### src/rtl/e203_ifu_bht_bpu.sv
// IFU branch predictor: 2-bit saturating-counter BHT for conditional branches, JAL/JALR operand
// generation with x1/xn dependency stall. Optional return-address stack under E203_BPU_RAS_EN.
`ifndef E203_PC_SIZE
`define E203_PC_SIZE 32
`endif
`ifndef E203_XLEN
`define E203_XLEN 32
`endif
`ifndef E203_RFIDX_WIDTH
`define E203_RFIDX_WIDTH 5
`endif

module e203_ifu_bht_bpu #(
    parameter int BHT_DEPTH = 64,
    parameter int RAS_DEPTH = 4
) (
    input  logic                         clk,
    input  logic                         rst_n,
    input  logic [`E203_PC_SIZE-1:0]     pc,
    input  logic                         dec_i_valid,
    input  logic                         dec_i_hsked,
    input  logic                         dec_jal,
    input  logic                         dec_jalr,
    input  logic                         dec_bxx,
    input  logic                         dec_rv32,
    input  logic [`E203_XLEN-1:0]        dec_bjp_imm,
    input  logic [`E203_RFIDX_WIDTH-1:0] dec_jalr_rs1idx,
    input  logic [`E203_RFIDX_WIDTH-1:0] dec_rdidx,
    input  logic                         oitf_empty,
    input  logic                         ir_empty,
    input  logic                         ir_rs1en,
    input  logic                         ir_valid_clr,
    input  logic                         jalr_rs1idx_cam_irrdidx,
    input  logic [`E203_XLEN-1:0]        rf2bpu_x1,
    input  logic [`E203_XLEN-1:0]        rf2bpu_rs1,
    input  logic                         upd_valid,
    input  logic [`E203_PC_SIZE-1:0]     upd_pc,
    input  logic                         upd_taken,
    input  logic                         ras_flush,
    output logic                         bpu_wait,
    output logic                         prdt_taken,
    output logic [`E203_PC_SIZE-1:0]     prdt_pc_add_op1,
    output logic [`E203_PC_SIZE-1:0]     prdt_pc_add_op2,
    output logic                         bpu2rf_rs1_ena
);
    localparam int IW = $clog2(BHT_DEPTH);
    localparam int PW = `E203_PC_SIZE;

    logic [IW-1:0] rd_idx, upd_idx;
    logic [1:0]    bht_r [BHT_DEPTH];

    assign rd_idx  = pc[IW+1:2];
    assign upd_idx = upd_pc[IW+1:2];

    always_ff @(posedge clk or negedge rst_n) begin
        if (!rst_n) begin
            for (int i = 0; i < BHT_DEPTH; i++) bht_r[i] <= 2'b01;
        end else if (upd_valid) begin
            if (upd_taken && bht_r[upd_idx] != 2'b11)
                bht_r[upd_idx] <= bht_r[upd_idx] + 2'b01;
            else if (!upd_taken && bht_r[upd_idx] != 2'b00)
                bht_r[upd_idx] <= bht_r[upd_idx] - 2'b01;
        end
    end

    assign prdt_taken = dec_jal | dec_jalr | (dec_bxx & bht_r[rd_idx][1]);

    logic rs1_x0, rs1_x1, rs1_xn;
    assign rs1_x0 = (dec_jalr_rs1idx == `E203_RFIDX_WIDTH'(0));
    assign rs1_x1 = (dec_jalr_rs1idx == `E203_RFIDX_WIDTH'(1));
    assign rs1_xn = ~rs1_x0 & ~rs1_x1;

    logic          ras_ret;
    logic [PW-1:0] ras_top;

`ifdef E203_BPU_RAS_EN
    localparam int PTRW = $clog2(RAS_DEPTH);

    logic [PW-1:0]   ras_mem [RAS_DEPTH];
    logic [PTRW-1:0] ras_ptr, ras_top_ptr;
    logic [PTRW:0]   ras_cnt;
    logic            ras_nempty, rd_x0, rd_x1, ras_push, ras_pop;
    logic [PW-1:0]   ret_addr;

    // ras_ptr is the next free slot; the top sits one below it (circular)
    assign ras_top_ptr = ras_ptr - PTRW'(1);
    assign ras_top     = ras_mem[ras_top_ptr];
    assign ras_nempty  = (ras_cnt != '0);
    assign rd_x0       = (dec_rdidx == `E203_RFIDX_WIDTH'(0));
    assign rd_x1       = (dec_rdidx == `E203_RFIDX_WIDTH'(1));
    assign ras_ret     = dec_jalr & rs1_x1 & rd_x0 & ras_nempty;
    assign ras_push    = dec_i_hsked & (dec_jal | dec_jalr) & rd_x1;
    assign ras_pop     = dec_i_hsked & dec_jalr & rs1_x1 & (rd_x0 | rd_x1) & ras_nempty;
    assign ret_addr    = pc + (dec_rv32 ? PW'(4) : PW'(2));

    always_ff @(posedge clk or negedge rst_n) begin
        if (!rst_n) begin
            ras_ptr <= '0;
            ras_cnt <= '0;
        end else if (ras_flush) begin
            ras_cnt <= '0;
        end else if (ras_push && !ras_pop) begin
            ras_ptr <= ras_ptr + PTRW'(1);
            if (ras_cnt != (PTRW+1)'(RAS_DEPTH)) ras_cnt <= ras_cnt + (PTRW+1)'(1);
        end else if (ras_pop && !ras_push) begin
            ras_ptr <= ras_top_ptr;
            ras_cnt <= ras_cnt - (PTRW+1)'(1);
        end
    end

    // Pop-then-push replaces the top in place
    always_ff @(posedge clk) begin
        if (!ras_flush && ras_push)
            ras_mem[ras_pop ? ras_top_ptr : ras_ptr] <= ret_addr;
    end
`else
    logic unused_ras;
    assign ras_ret    = 1'b0;
    assign ras_top    = '0;
    assign unused_ras = ^{dec_rdidx, dec_i_hsked, dec_rv32, ras_flush, 32'(RAS_DEPTH)};
`endif

    logic unused_upd;
    assign unused_upd = ^upd_pc;

    logic x1_wait, xn_dep, xn_release, rdrf_set, rdrf_r;
    assign x1_wait    = dec_i_valid & dec_jalr & rs1_x1 & ~ras_ret
                      & (~oitf_empty | jalr_rs1idx_cam_irrdidx);
    assign xn_dep     = dec_i_valid & dec_jalr & rs1_xn & (~oitf_empty | ~ir_empty);
    assign xn_release = xn_dep & oitf_empty & ~ir_empty & (ir_valid_clr | ~ir_rs1en);
    assign rdrf_set   = ~rdrf_r & dec_i_valid & dec_jalr & rs1_xn & (~xn_dep | xn_release);

    // HELD lasts exactly one cycle, so the next state is simply the set term
    always_ff @(posedge clk or negedge rst_n) begin
        if (!rst_n) rdrf_r <= 1'b0;
        else        rdrf_r <= rdrf_set;
    end

    assign bpu2rf_rs1_ena = rdrf_set;
    assign bpu_wait       = x1_wait | xn_dep | rdrf_set;

    always_comb begin
        prdt_pc_add_op1 = rf2bpu_rs1[PW-1:0];
        prdt_pc_add_op2 = dec_bjp_imm[PW-1:0];
        if (dec_bxx | dec_jal) begin
            prdt_pc_add_op1 = pc;
        end else if (ras_ret) begin
            prdt_pc_add_op1 = ras_top;
            prdt_pc_add_op2 = '0;
        end else if (rs1_x0) begin
            prdt_pc_add_op1 = '0;
        end else if (rs1_x1) begin
            prdt_pc_add_op1 = rf2bpu_x1[PW-1:0];
        end
    end
endmodule

### config.mk
export PLATFORM = asap7
export DESIGN_NAME = e203_ifu_bht_bpu
export DESIGN_NICKNAME = d
export VERILOG_FILES = /design/src/rtl/e203_ifu_bht_bpu.sv
export SDC_FILE = /design/constraint.sdc
export NUM_CORES = 1
export LEC_CHECK = 0
export BUFFER_PORTS_ARGS = -buffer_cell BUFx2_ASAP7_75t_R
export CAP_MARGIN = 20
export CORE_ASPECT_RATIO = 0.75
export CORE_MARGIN = 1
export CORE_UTILIZATION = 50
export CORNER = BC
export CTS_BUF_LIST = BUFx8_ASAP7_75t_R
export DETAILED_ROUTE_END_ITERATION = 7
export PLACE_DENSITY = 0.83
export REMOVE_ABC_BUFFERS = 1
export SLEW_MARGIN = 20
export SYNTH_ARGS = -nofsm -noshare
export SYNTH_HDL_FRONTEND = slang
export SYNTH_SLANG_ARGS = --single-unit
### constraint.sdc
# times in ps, capacitances in fF
create_clock -name clk -period 604 [get_ports clk]
set_clock_uncertainty 20 [all_clocks]
set_input_delay 181.2 -clock clk [delete_from_list [all_inputs] [get_ports clk]]
set_output_delay 181.2 -clock clk [all_outputs]
set_load 2 [all_outputs]
# Word level (Yosys, flattened, before mapping)
# Index checks and enable logic that the tools add are counted.
# W data, S select, Z words.
[word_totals]
regBits = 129
in_bits = 186
word_cells = 127
[op_classes]
addsub = 2
order_cmp = 3
n_eq_ne = 2
mux = 15
bitwise_logic = 32
reduce_logical = 8
[ops]
columns = ["op", "n"]
rows = [
  ["$bwmux W128", 2],
  ["$mux W128", 2],
  ["$mux W32", 3],
  ["$bmux W2 S6", 2],
  ["$and A1 B1 Y1", 14],
  ["$ge A7 B7 Y1 const B", 2],
  ["$not A6 Y7", 2],
  ["$demux W2 S6", 1],
  ["$mux W2", 5],
  ["$or A1 B1 Y1", 9],
  ["$lt A7 B1 Y1 const B", 1],
  ["$not A1 Y1", 7],
  ["$eq A5 B1 Y1 const B", 1],
  ["$logic_not A5 Y1", 1],
  ["$reduce_bool A2 Y1", 2],
  ["$logic_and A1 B1 Y1", 3],
  ["$add A2 B1 Y2 const B", 1],
  ["$ne A2 B2 Y1 const B", 1],
  ["$reduce_and A2 Y1", 1],
  ["$sub A2 B1 Y2 const B", 1],
  ["$logic_not A1 Y1", 1],
]

# Depth between registers and ports, before layout
# Gate-level depths: netlist of the first run.
[logic_depth]
depth_word = 11
ltp_mapped = 14
ltp_nobuf = 9

# Worst setup path after synthesis of the first run
# No wires, ideal clock.
[synth_path]
path_type = "input to output"
start = "input pc[3]"
end = "output prdt_taken"
arrival_time_ps = 376.5
required_ps = 402.8
setup_slack_ps = 26.3
path_stages = 9
path_buffers = 2
cell_sequence = "BUFx2 > BUFx2 > OA211x2 > OR3x1 > OA211x2 > OR3x1 > AND3x1 > OA21x2 > OR3x1"
[synth_via]
elab_chain_len = 6
[synth_lines]
columns = ["item", "line_no", "source"]
rows = [
  ["from (decl)", "19", "input logic [`E203_PC_SIZE-1:0] pc,"],
  ["$not A6 Y7 (not written as such)", "66", "assign prdt_taken = dec_jal | dec_jalr | (dec_bxx & bht_r[rd_idx][1]);"],
  ["$bmux W2 S6", "66", ""],
  ["$mux W2 (not written as such) (2 in a row)", "66", ""],
  ["$and A1 B1 Y1", "66", ""],
  ["$or A1 B1 Y1", "66", ""],
  ["to (decl)", "41", "output logic prdt_taken,"],
]
# Every way passes these cells. The select of a mux whose other input is x is not followed.

# Worst setup path in the final report of the first run
# Same ends and word-level chain as after synthesis.

==> flow_summary_export.csv, run 1 <==
group,metric,value,unit
timing,fin_ws,5.01,ps
min_path,hold_path.class,"reg2reg",
setup_path,critical_path_class,"in2out",
clocking,clkTransAtPathRegs,12,ps
placement,gp_congestion,0.610,
clocking,htree_levels,4,
setup_path,critPathArrivalTime,398,ps
setup_path,crit_fanout,23,
logic_synthesis,async_reset_ff_share,100,%
logic_synthesis,netlist_top_cells_count,"AO21x1, DFFASRHQNx1, AND3x1",
drt,avgViaCountPerCell,8.27,
power_and_ir_drop,clkPwrFrac,27.1,%
setup_path,cpMostUsedCell,"OR3x1",
power_and_ir_drop,internal_power,0.000724,W
timing,slew-limit-headroom,47.1,%
final_layout,final_cells,1460,
power_and_ir_drop,switching_share,35.6,%
logic_synthesis,synth.top_cell.area_share,34.5,%
timing,final-setup-viol-count,0,
logic_synthesis,ys.flop_type,"DFFASRHQNx1",
logic_synthesis,synth.most_common_cell,"AO21x1",
logic_synthesis,ys_ff_latch,129,
logic_synthesis,synth_cell_types,34,
setup_path,cp-end-kind,"output port",
final_layout,nets,1527,
floorplan,fp.coreArea,277,um2
logic_synthesis,synthTopCellsByArea,"DFFASRHQNx1, AO21x1, AOI21x1",
logic_synthesis,syn_area,142,um2
power_and_ir_drop,pwr-share-comb,33.9,%
final_layout,drive_gt1_share,34.1,%
final_layout,area_growth_syn_to_layout,13.2,%
drt,wl_m2,1220,um
drt,wl_per_cell,2.71,um
timing,drv_slew,0,
drt,m3WireLength,1750,um
clocking,root_buffer,"BUFx8",
setup_path,worst_setup_path_start_kind,"input pin",
grt,grt_pass1_vias,10800,
drt,finalWirelength,3960,um
floorplan,num_rows,53,
power_and_ir_drop,power_density,7010,nW/um2
clocking,cts_tree,"built",
final_layout,final_core_util,57.8,%
timing,hold_slack,19.6,ps
placement,dp_cells,1428,
floorplan,start_util,51.1,%
floorplan,die_h,16.6,um
placement,port_buffers,154,
logic_synthesis,ys_warn_count,1,
outcome,status,"finished clean",
drt,drt_iter0_markers,465,
timing,period_minus_slack,599,ps
logic_synthesis,syn_avg_cell_area,0.126,um2
job,drv_cap,0,
grt,grt_max_degree,124,
floorplan,fp.dieW,21.4,um
placement,hpwl,2840,um
floorplan,ios,253,
logic_synthesis,synth.largest_area_cell,"DFFASRHQNx1",
clocking,cts_buffers,17,
power_and_ir_drop,switchingPower,0.000400,W
final_layout,num_antenna_cells,0,
placement,placed_cell_area,156,um2
power_and_ir_drop,p_seq_share,39.0,%
setup_path,max_stage_delay,26,ps
setup_path,path_buf_inv,3,
logic_synthesis,syn_inst,1126,
logic_synthesis,synth-seq-area-share,34.5,%
grt,grt_overflow,0,
clocking,postCtsHoldBufs,0,
setup_path,cp_slowest_cell,"OA211x2",
timing,hold_violations,0,
clocking,cts_sinks,129,
drt,drtAntennaViolNets,0,
setup_path,path_cells,"BUFx2 > BUFx6f > NAND2x1 > OA211x2 > OR3x1 > OA211x2 > OR3x1 > AND3x1 > OA21x2 > OR3x1 > BUFx2",
timing,worst_pin_slew,169,ps
power_and_ir_drop,irDropWorstVdd,2.34,mV
drt,firstDrtPassIters,4,
timing,rsz0062_at_grt,"no",
setup_path,crit_family,"simple AND/OR/NAND/NOR gates",
drt,via_count,12100,
clocking,clk_latency,50,ps
setup_path,cp.required,403,ps
placement,dp_slack,-3.28,ps
clocking,cts.path.max_buffers,2,
drt,drc_errors,0,
power_and_ir_drop,p_leak,89.4,nW
timing,finalCritPeriodShare,99.2,%
grt,grt_pass1_wl,5910,um
drt,wl_m4,711,um
floorplan,die-area,355,um2
final_layout,final_area,160,um2
final_layout,n_fill_cell,1421,
grt,grtUsageTotal,13.2,%
timing,timing.fmax,1670,MHz
setup_path,reg2reg_slack,221,ps
## cell families (layout without fill, tap and decap cells)
| logic type | Yosys count | count (layout) | share of synthesized area, % |
|---|---|---|---|
| AND/OR/NAND/NOR | 395 | 395 | 24.7 |
| other | 1 | 129 | 0.0309 |
| XOR/XNOR | 1 | 1 | 0.123 |
| flip-flops | 129 | 129 | 34.5 |
| buffers and inverters | 192 | 292 | 8.90 |
| AO/OA/AOI/OAI | 408 | 408 | 31.8 |
## power groups by stage
stage	clock network (W)	logic (W)	registers (W)
CTS	0.000305	0.000378	0.000437
floorplan	0	0.000286	0.000431
detailed placement	0	0.000378	0.000442
global placement	0	0.000372	0.000442
global route	0.000314	0.000396	0.000441
finish	0.000304	0.000381	0.000438
## layout make-up
type	instances	area (um2)	area share, %
Multi-Input combinational cell	804	80.1	50.0
Sequential cell	129	48.9	30.5
Timing Repair Buffer	186	14.7	9.19
Tie cell	129	5.64	3.52
Clock buffer	22	3.85	2.40
Inverter	74	3.32	2.07
Tap cell	106	3.09	1.93
Clock inverter	10	0.714	0.445
## flip-flops by register name, indices dropped and copies added, names as in the netlist
register	flops
bht_r	128
rdrf_r	1
## what timing repair did
item,CTS,global route
setup endpoints to repair,1,0
resized for setup,1,0
setup buffers,0,0
## through the flow
step                      TNS, ps  power, W
after floorplan            -27711  0.000717
after global placement     -0.717  0.000814
after detailed placement    -3.28  0.000820
after CTS                       0   0.00112
after global routing            0   0.00115
final                           0   0.00112
## path summary, 6_finish.rpt
| path | from | endpoint | cells past startpoint |
|---|---|---|---|
| setup reg to reg | bht_r[72] | bht_r[39] | 10 |
| hold / removal | bht_r[4] | bht_r[4] | 1 |
| min in group asynchronous | rst_n | rdrf_r | 1 |
| hold reg to reg | bht_r[4] | bht_r[4] | 1 |
| setup / recovery | pc[3] | prdt_taken | 11 |
| max in group asynchronous | rst_n | bht_r[16] | 2 |
## placed cells by master, fill, tap and decap left out, types with 6 or more instances in the layout
master / netlist / layout
BUFx3: 20 / 26
AND3x1: 117 / 116
DFFASRHQNx1: 129 / 129
NAND2x1: 84 / 84
BUFx8: 0 / 22
OAI21x1: 18 / 18
NOR2x1: 14 / 14
INVx1: 70 / 71
AO21x1: 146 / 146
OA21x2: 46 / 46
OA22x2: 30 / 30
AOI21x1: 97 / 97
AND4x1: 10 / 10
BUFx2: 90 / 153
OR3x1: 60 / 60
OR2x2: 10 / 10
AO31x2: 8 / 8
BUFx6f: 2 / 6
AND2x2: 95 / 95
OA211x2: 49 / 49
OAI22x1: 6 / 6
TIEHIx1: 1 / 129
## routing by layer
metal | up-vias | share of wire (%) | GRT usage (%)
M2 | 6273 | 31 | 30.2
M7 | - | 0 | 0
M1 | 4213 | - | -
M3 | 1257 | 44 | 23.8
M6 | 8 | 1.2 | 1.49
M4 | 281 | 18 | 6.21
M5 | 46 | 5.9 | 4.65
Note: power is estimated with default switching activity, not from simulation.
==> run 2, diff against run 1 <==
CORE_UTILIZATION = 55   (was 50)
PLACE_DENSITY = 0.89   (was 0.83)
==> flow_summary_export.csv, run 2 (synthesis results as in run 1) <==
group,metric,value,unit
placement,port_buffers,154,
clocking,postCtsHoldBufs,0,
final_layout,final_core_util,63.1,%
timing,final-setup-viol-count,2,
timing,hold_slack,19.2,ps
final_layout,final_cell_mix,"BUFx2, AO21x1, DFFASRHQNx1, TIEHIx1, AND3x1",
timing,rsz0062_at_grt,"no",
final_layout,layout_commonest_cell,"BUFx2",
power_and_ir_drop,irDropWorstVdd,2.51,mV
setup_path,crit_fanout,90,
min_path,hold_path.class,"reg2reg",
job,drv_cap,0,
timing,setup_tns,-6.61,ps
clocking,root_buffer,"BUFx8",
drt,drc_errors,0,
final_layout,n_fill_cell,1255,
drt,m3WireLength,1780,um
final_layout,area_growth_syn_to_layout,13.3,%
timing,slew-limit-headroom,14.3,%
final_layout,reg.largest.list,"bht_r x128, rdrf_r x1",
timing,worst_pin_slew,274,ps
floorplan,fp.dieW,20.5,um
min_path,worstHoldStart,"bht_r[122]",
setup_path,cp.required,618,ps
clocking,cts_buffers,17,
setup_path,r2r_end,"bht_r[113]",
outcome,status,"complete, but fails checks",
clocking,cts_setup_buffers,0,
clocking,clk_latency,50,ps
final_layout,final_cells,1453,
setup_path,reg2reg_slack,178,ps
clocking,htree_levels,4,
drt,drtAntennaViolNets,0,
drt,wl_m4,753,um
setup_path,reg2reg_depth,10,
power_and_ir_drop,p_leak,89.8,nW
final_layout,regMostFlops,"bht_r",
drt,via_count,12200,
clocking,cts_tree,"built",
drt,firstDrtPassIters,6,
floorplan,ios,253,
placement,dp_cells,1421,
grt,grt_overflow,0,
power_and_ir_drop,power_density,6940,nW/um2
placement,hpwl,2810,um
placement,gp_congestion,0.633,
min_path,whs_endpoint,"bht_r[122]",
floorplan,fp.coreArea,254,um2
timing,finalCritPeriodShare,101,%
floorplan,start_util,55.7,%
grt,grt_pass1_vias,10700,
timing,timing.fmax,1650,MHz
timing,fin_ws,-3.69,ps
setup_path,critical_path_class,"in2reg",
drt,avgViaCountPerCell,8.42,
timing,hold_violations,0,
setup_path,critPathArrivalTime,622,ps
grt,grt_max_degree,91,
timing,drv_slew,0,
floorplan,num_rows,51,
drt,wl_m2,1140,um
final_layout,nets,1524,
timing,period_minus_slack,608,ps
clocking,cts_sinks,129,
outcome,violations,"setup timing",
final_layout,drive_gt1_share,34.0,%
drt,wl_per_cell,2.71,um
setup_path,cp-end-kind,"flop",
drt,finalWirelength,3930,um
drt,highest_layer,"M7",
drt,drt_iter0_markers,320,
power_and_ir_drop,p_total,0.00111,W
clocking,cts.path.max_buffers,2,
floorplan,die-area,326,um2
floorplan,die_h,15.9,um
grt,grt_pass1_wl,5890,um
clocking,clkTransAtPathRegs,12,ps
setup_path,worst_setup_path_start_kind,"input pin",
grt,grtUsageTotal,14.5,%
final_layout,largest_reg_flops,128,
final_layout,num_antenna_cells,0,
setup_path,r2r-start,"bht_r[72]",
min_path,worstHoldPathCells,1,
-- run 2: power by group --
part | internal (W) | switching, W
sequential | 0.000378 | 0.0000604
combinational | 0.000179 | 0.000208
clock | 0.000157 | 0.000132
total | 0.000714 | 0.000400
-- run 2: critical path, stage by stage --
cell      delay, ps
BUFx2            26
INVx2            33
OR3x1            46
OA222x2          42
AND4x1           26
AOI211x1         24
NAND3x1          22
AOI22x1          20
BUFx24           29
NAND2x1          53
OA21x2           24
-- run 2: worst max path at each step --
stage,from,end,slack [ps]
2_1_floorplan,upd_pc[4],bht_r[100],-240
3_3_place_gp,pc[2],prdt_taken,-2
3_5_place_dp,pc[2],prdt_taken,-1
4_1_cts,pc[3],prdt_taken,8
5_1_grt,pc[3],prdt_taken,0.3
6_report,upd_pc[2],bht_r[113],-4
-- run 2: area by class of cell --
cell class,count,area (um2),share of cell area [%]
Tie cell,129,5.64,3.52
Inverter,74,3.34,2.08
Sequential cell,129,48.9,30.5
Tap cell,102,2.97,1.85
Clock inverter,12,0.802,0.500
Multi-Input combinational cell,804,80.1,49.9
Timing Repair Buffer,183,15.2,9.46
Clock buffer,20,3.50,2.18
-- run 2: what timing repair did --
| item | CTS | global route |
|---|---|---|
| endpoints found under the setup margin | 1 | 15 |
| resized for setup | 1 | 3 |
| cloned | 0 | 0 |
-- run 2: per-stage QoR --
stage	area, um2	worst slack [ps]
finish	160	-3.69
global route	160	0.269
CTS	160	7.70
detailed placement	156	-1.19
global placement	156	-2.29
floorplan	138	-240
-- run 2: per-layer routing --
layer	GRT usage, %	vias to the layer above
M1	-	4208
M6	2.06	10
M2	32.4	6367
M5	4.32	50
M4	6.20	249
M3	27.1	1357
M7	0	-
==> run 3, diff against run 2 <==
ABC_AREA = 1   (was unset)
PLACE_DENSITY = 0.87   (was 0.89)
==> flow_summary_export.csv, run 3 <==
group,metric,value,unit
outcome,status,"finished clean",
placement,hpwl,3210,um
floorplan,start_util,55.8,%
final_layout,drive_gt1_share,23.4,%
setup_path,critPathArrivalTime,378,ps
power_and_ir_drop,clkPwrFrac,26.4,%
clocking,htree_levels,4,
setup_path,r2r_end,"bht_r[75]",
drt,m3WireLength,2020,um
drt,firstDrtPassIters,6,
final_layout,reg.largest.list,"bht_r x128, rdrf_r x1",
floorplan,num_rows,58,
clocking,cts_resized,0,
logic_synthesis,syn_avg_cell_area,0.124,um2
setup_path,cp.required,403,ps
logic_synthesis,synth-seq-area-share,26.5,%
final_layout,largest_reg_flops,128,
min_path,worstHoldStart,"bht_r[50]",
grt,grt_pass1_vias,12600,
power_and_ir_drop,power_density,5110,nW/um2
logic_synthesis,ys.flop_type,"DFFASRHQNx1",
grt,grt_overflow,0,
placement,gp_congestion,0.616,
timing,hold_violations,0,
final_layout,area_growth_syn_to_layout,8.77,%
setup_path,reg2reg_depth,13,
timing,finalCritPeriodShare,95.9,%
drt,highest_layer,"M6",
logic_synthesis,ys_ff_latch,129,
floorplan,fp.coreArea,331,um2
drt,via_count,13700,
setup_path,path_cells,"BUFx2 > INVx1 > BUFx6f > OA21x2 > OAI21x1 > AO21x1 > AND3x1 > OA21x2 > NOR2x1 > AO21x1 > OAI21x1 > BUFx2",
setup_path,cp-end-kind,"output port",
logic_synthesis,async_reset_ff_share,100,%
timing,fin_ws,24.9,ps
job,drv_cap,0,
drt,avgViaCountPerCell,7.52,
clocking,clkTransAtPathRegs,12,ps
floorplan,die_h,17.9,um
clocking,cts_setup_buffers,0,
power_and_ir_drop,irDropWorstVdd,2.44,mV
grt,grt_pass1_wl,6690,um
drt,wl_per_cell,2.42,um
clocking,cts_sinks,129,
drt,drt_iter0_markers,299,
logic_synthesis,syn_inst,1485,
power_and_ir_drop,p_seq_share,32.0,%
logic_synthesis,synth_cell_types,34,
timing,timing.fmax,1730,MHz
floorplan,ios,253,
setup_path,max_stage_delay,26,ps
setup_path,worst_setup_path_start_kind,"input pin",
floorplan,fp.dieW,23.2,um
drt,drc_errors,0,
clocking,cts_tree,"built",
timing,final-setup-viol-count,0,
grt,grt_max_degree,65,
logic_synthesis,synth.most_common_cell,"NAND2x1",
drt,wl_m2,1350,um
drt,finalWirelength,4410,um
logic_synthesis,synthTopCellsByArea,"DFFASRHQNx1, NAND2x1, NAND3x1",
power_and_ir_drop,internal_power,0.000588,W
timing,drv_slew,0,
setup_path,critical_path_class,"in2out",
logic_synthesis,ys_warn_count,1,
setup_path,r2r-start,"bht_r[71]",
power_and_ir_drop,p_leak,109,nW
logic_synthesis,synth.top_cell.area_share,26.5,%
clocking,cts_buffers,17,
min_path,hold_path.class,"reg2reg",
clocking,clk_latency,50,ps
logic_synthesis,syn_area,185,um2
power_and_ir_drop,switching_share,42.7,%
power_and_ir_drop,p_total,0.00103,W
final_layout,n_fill_cell,1618,
placement,dp_slack,35.2,ps
setup_path,crit_fanout,34,
placement,port_buffers,154,
setup_path,reg2reg_slack,259,ps
timing,worst_pin_slew,166,ps
clocking,cts.path.max_buffers,2,
timing,rsz0062_at_grt,"no",
floorplan,die-area,414,um2
setup_path,endpoint,"prdt_taken",
final_layout,regMostFlops,"bht_r",
power_and_ir_drop,pwr-share-comb,41.6,%
setup_path,cp-startpoint,"pc[2]",
logic_synthesis,netlist_top_cells_count,"NAND2x1, INVx1, OAI21x1",
clocking,root_buffer,"BUFx8",
final_layout,layout_commonest_cell,"NAND2x1",
final_layout,nets,1886,
timing,hold_slack,26.2,ps
grt,grtUsageTotal,12.9,%
drt,wl_m4,750,um
final_layout,num_antenna_cells,0,
setup_path,cp_slowest_cell,"OA21x2",
timing,slew-limit-headroom,48.0,%
power_and_ir_drop,switchingPower,0.000437,W
drt,drtAntennaViolNets,0,
final_layout,final_cell_mix,"NAND2x1, INVx1, OAI21x1",
timing,setup_tns,0,ps
logic_synthesis,synth.largest_area_cell,"DFFASRHQNx1",
timing,period_minus_slack,579,ps
clocking,postCtsHoldBufs,0,
run 3: layout make-up:
cell class | instances | area [um2] | area share [%]
inverters | 260 | 11.5 | 5.74
tie cells | 129 | 5.64 | 2.81
clock buffers | 20 | 3.50 | 1.74
clock inverters | 7 | 0.321 | 0.160
repair buffers | 195 | 16.6 | 8.29
well taps | 116 | 3.38 | 1.68
flip-flops and latches | 129 | 48.9 | 24.4
multi-input cells | 968 | 111 | 55.2
run 3: kinds of logic (layout without fill, tap and decap cells):
logic type             Yosys count  after routing  synth area share (%)
DFF                            129            129                  26.5
and+or+nand+nor                662            662                  41.5
AOI/OAI and AO/OA              306            306                  18.6
other                            1            129                0.0237
buffers and inverters          387            482                  13.5
run 3: how the worst min path moves through the flow:
stage                           end  depth (start not counted)
after floorplan           bht_r[48]                          3
after global placement    bht_r[48]                          3
after detailed placement  bht_r[50]                          3
after CTS                 bht_r[48]                          3
after global routing      bht_r[48]                          3
final                     bht_r[50]                          3
run 3: through the flow:
step                instances  utilization, %  instance area, um2
detailed placement       1797            59.6                 197
finish                   1824            60.7                 201
global placement         1797            59.6                 197
CTS                      1824            60.7                 201
global route             1824            60.7                 201
floorplan                1486               -                 177
run 3: critical path, delay by kind of cell:
kind / cells / cell delay (ps)
buf+inv: 4 / 57
compound gates: 6 / 92
simple gates: 2 / 31
run 3: power groups by stage:
stage / combinational, W / clock, W / sequential (W)
floorplan: 0.000329 / 0 / 0.000327
global placement: 0.000417 / 0 / 0.000331
detailed placement: 0.000424 / 0 / 0.000332
CTS: 0.000425 / 0.000271 / 0.000328
global route: 0.000443 / 0.000282 / 0.000330
finish: 0.000426 / 0.000271 / 0.000328
run 3: layer usage:
metal | GRT usage (%) | up-vias
M1 | - | 4930
M2 | 30.1 | 7210
M3 | 24.3 | 1246
M4 | 4.51 | 289
M5 | 3.94 | 42
M6 | 1.27 | 0
M7 | 0 | -
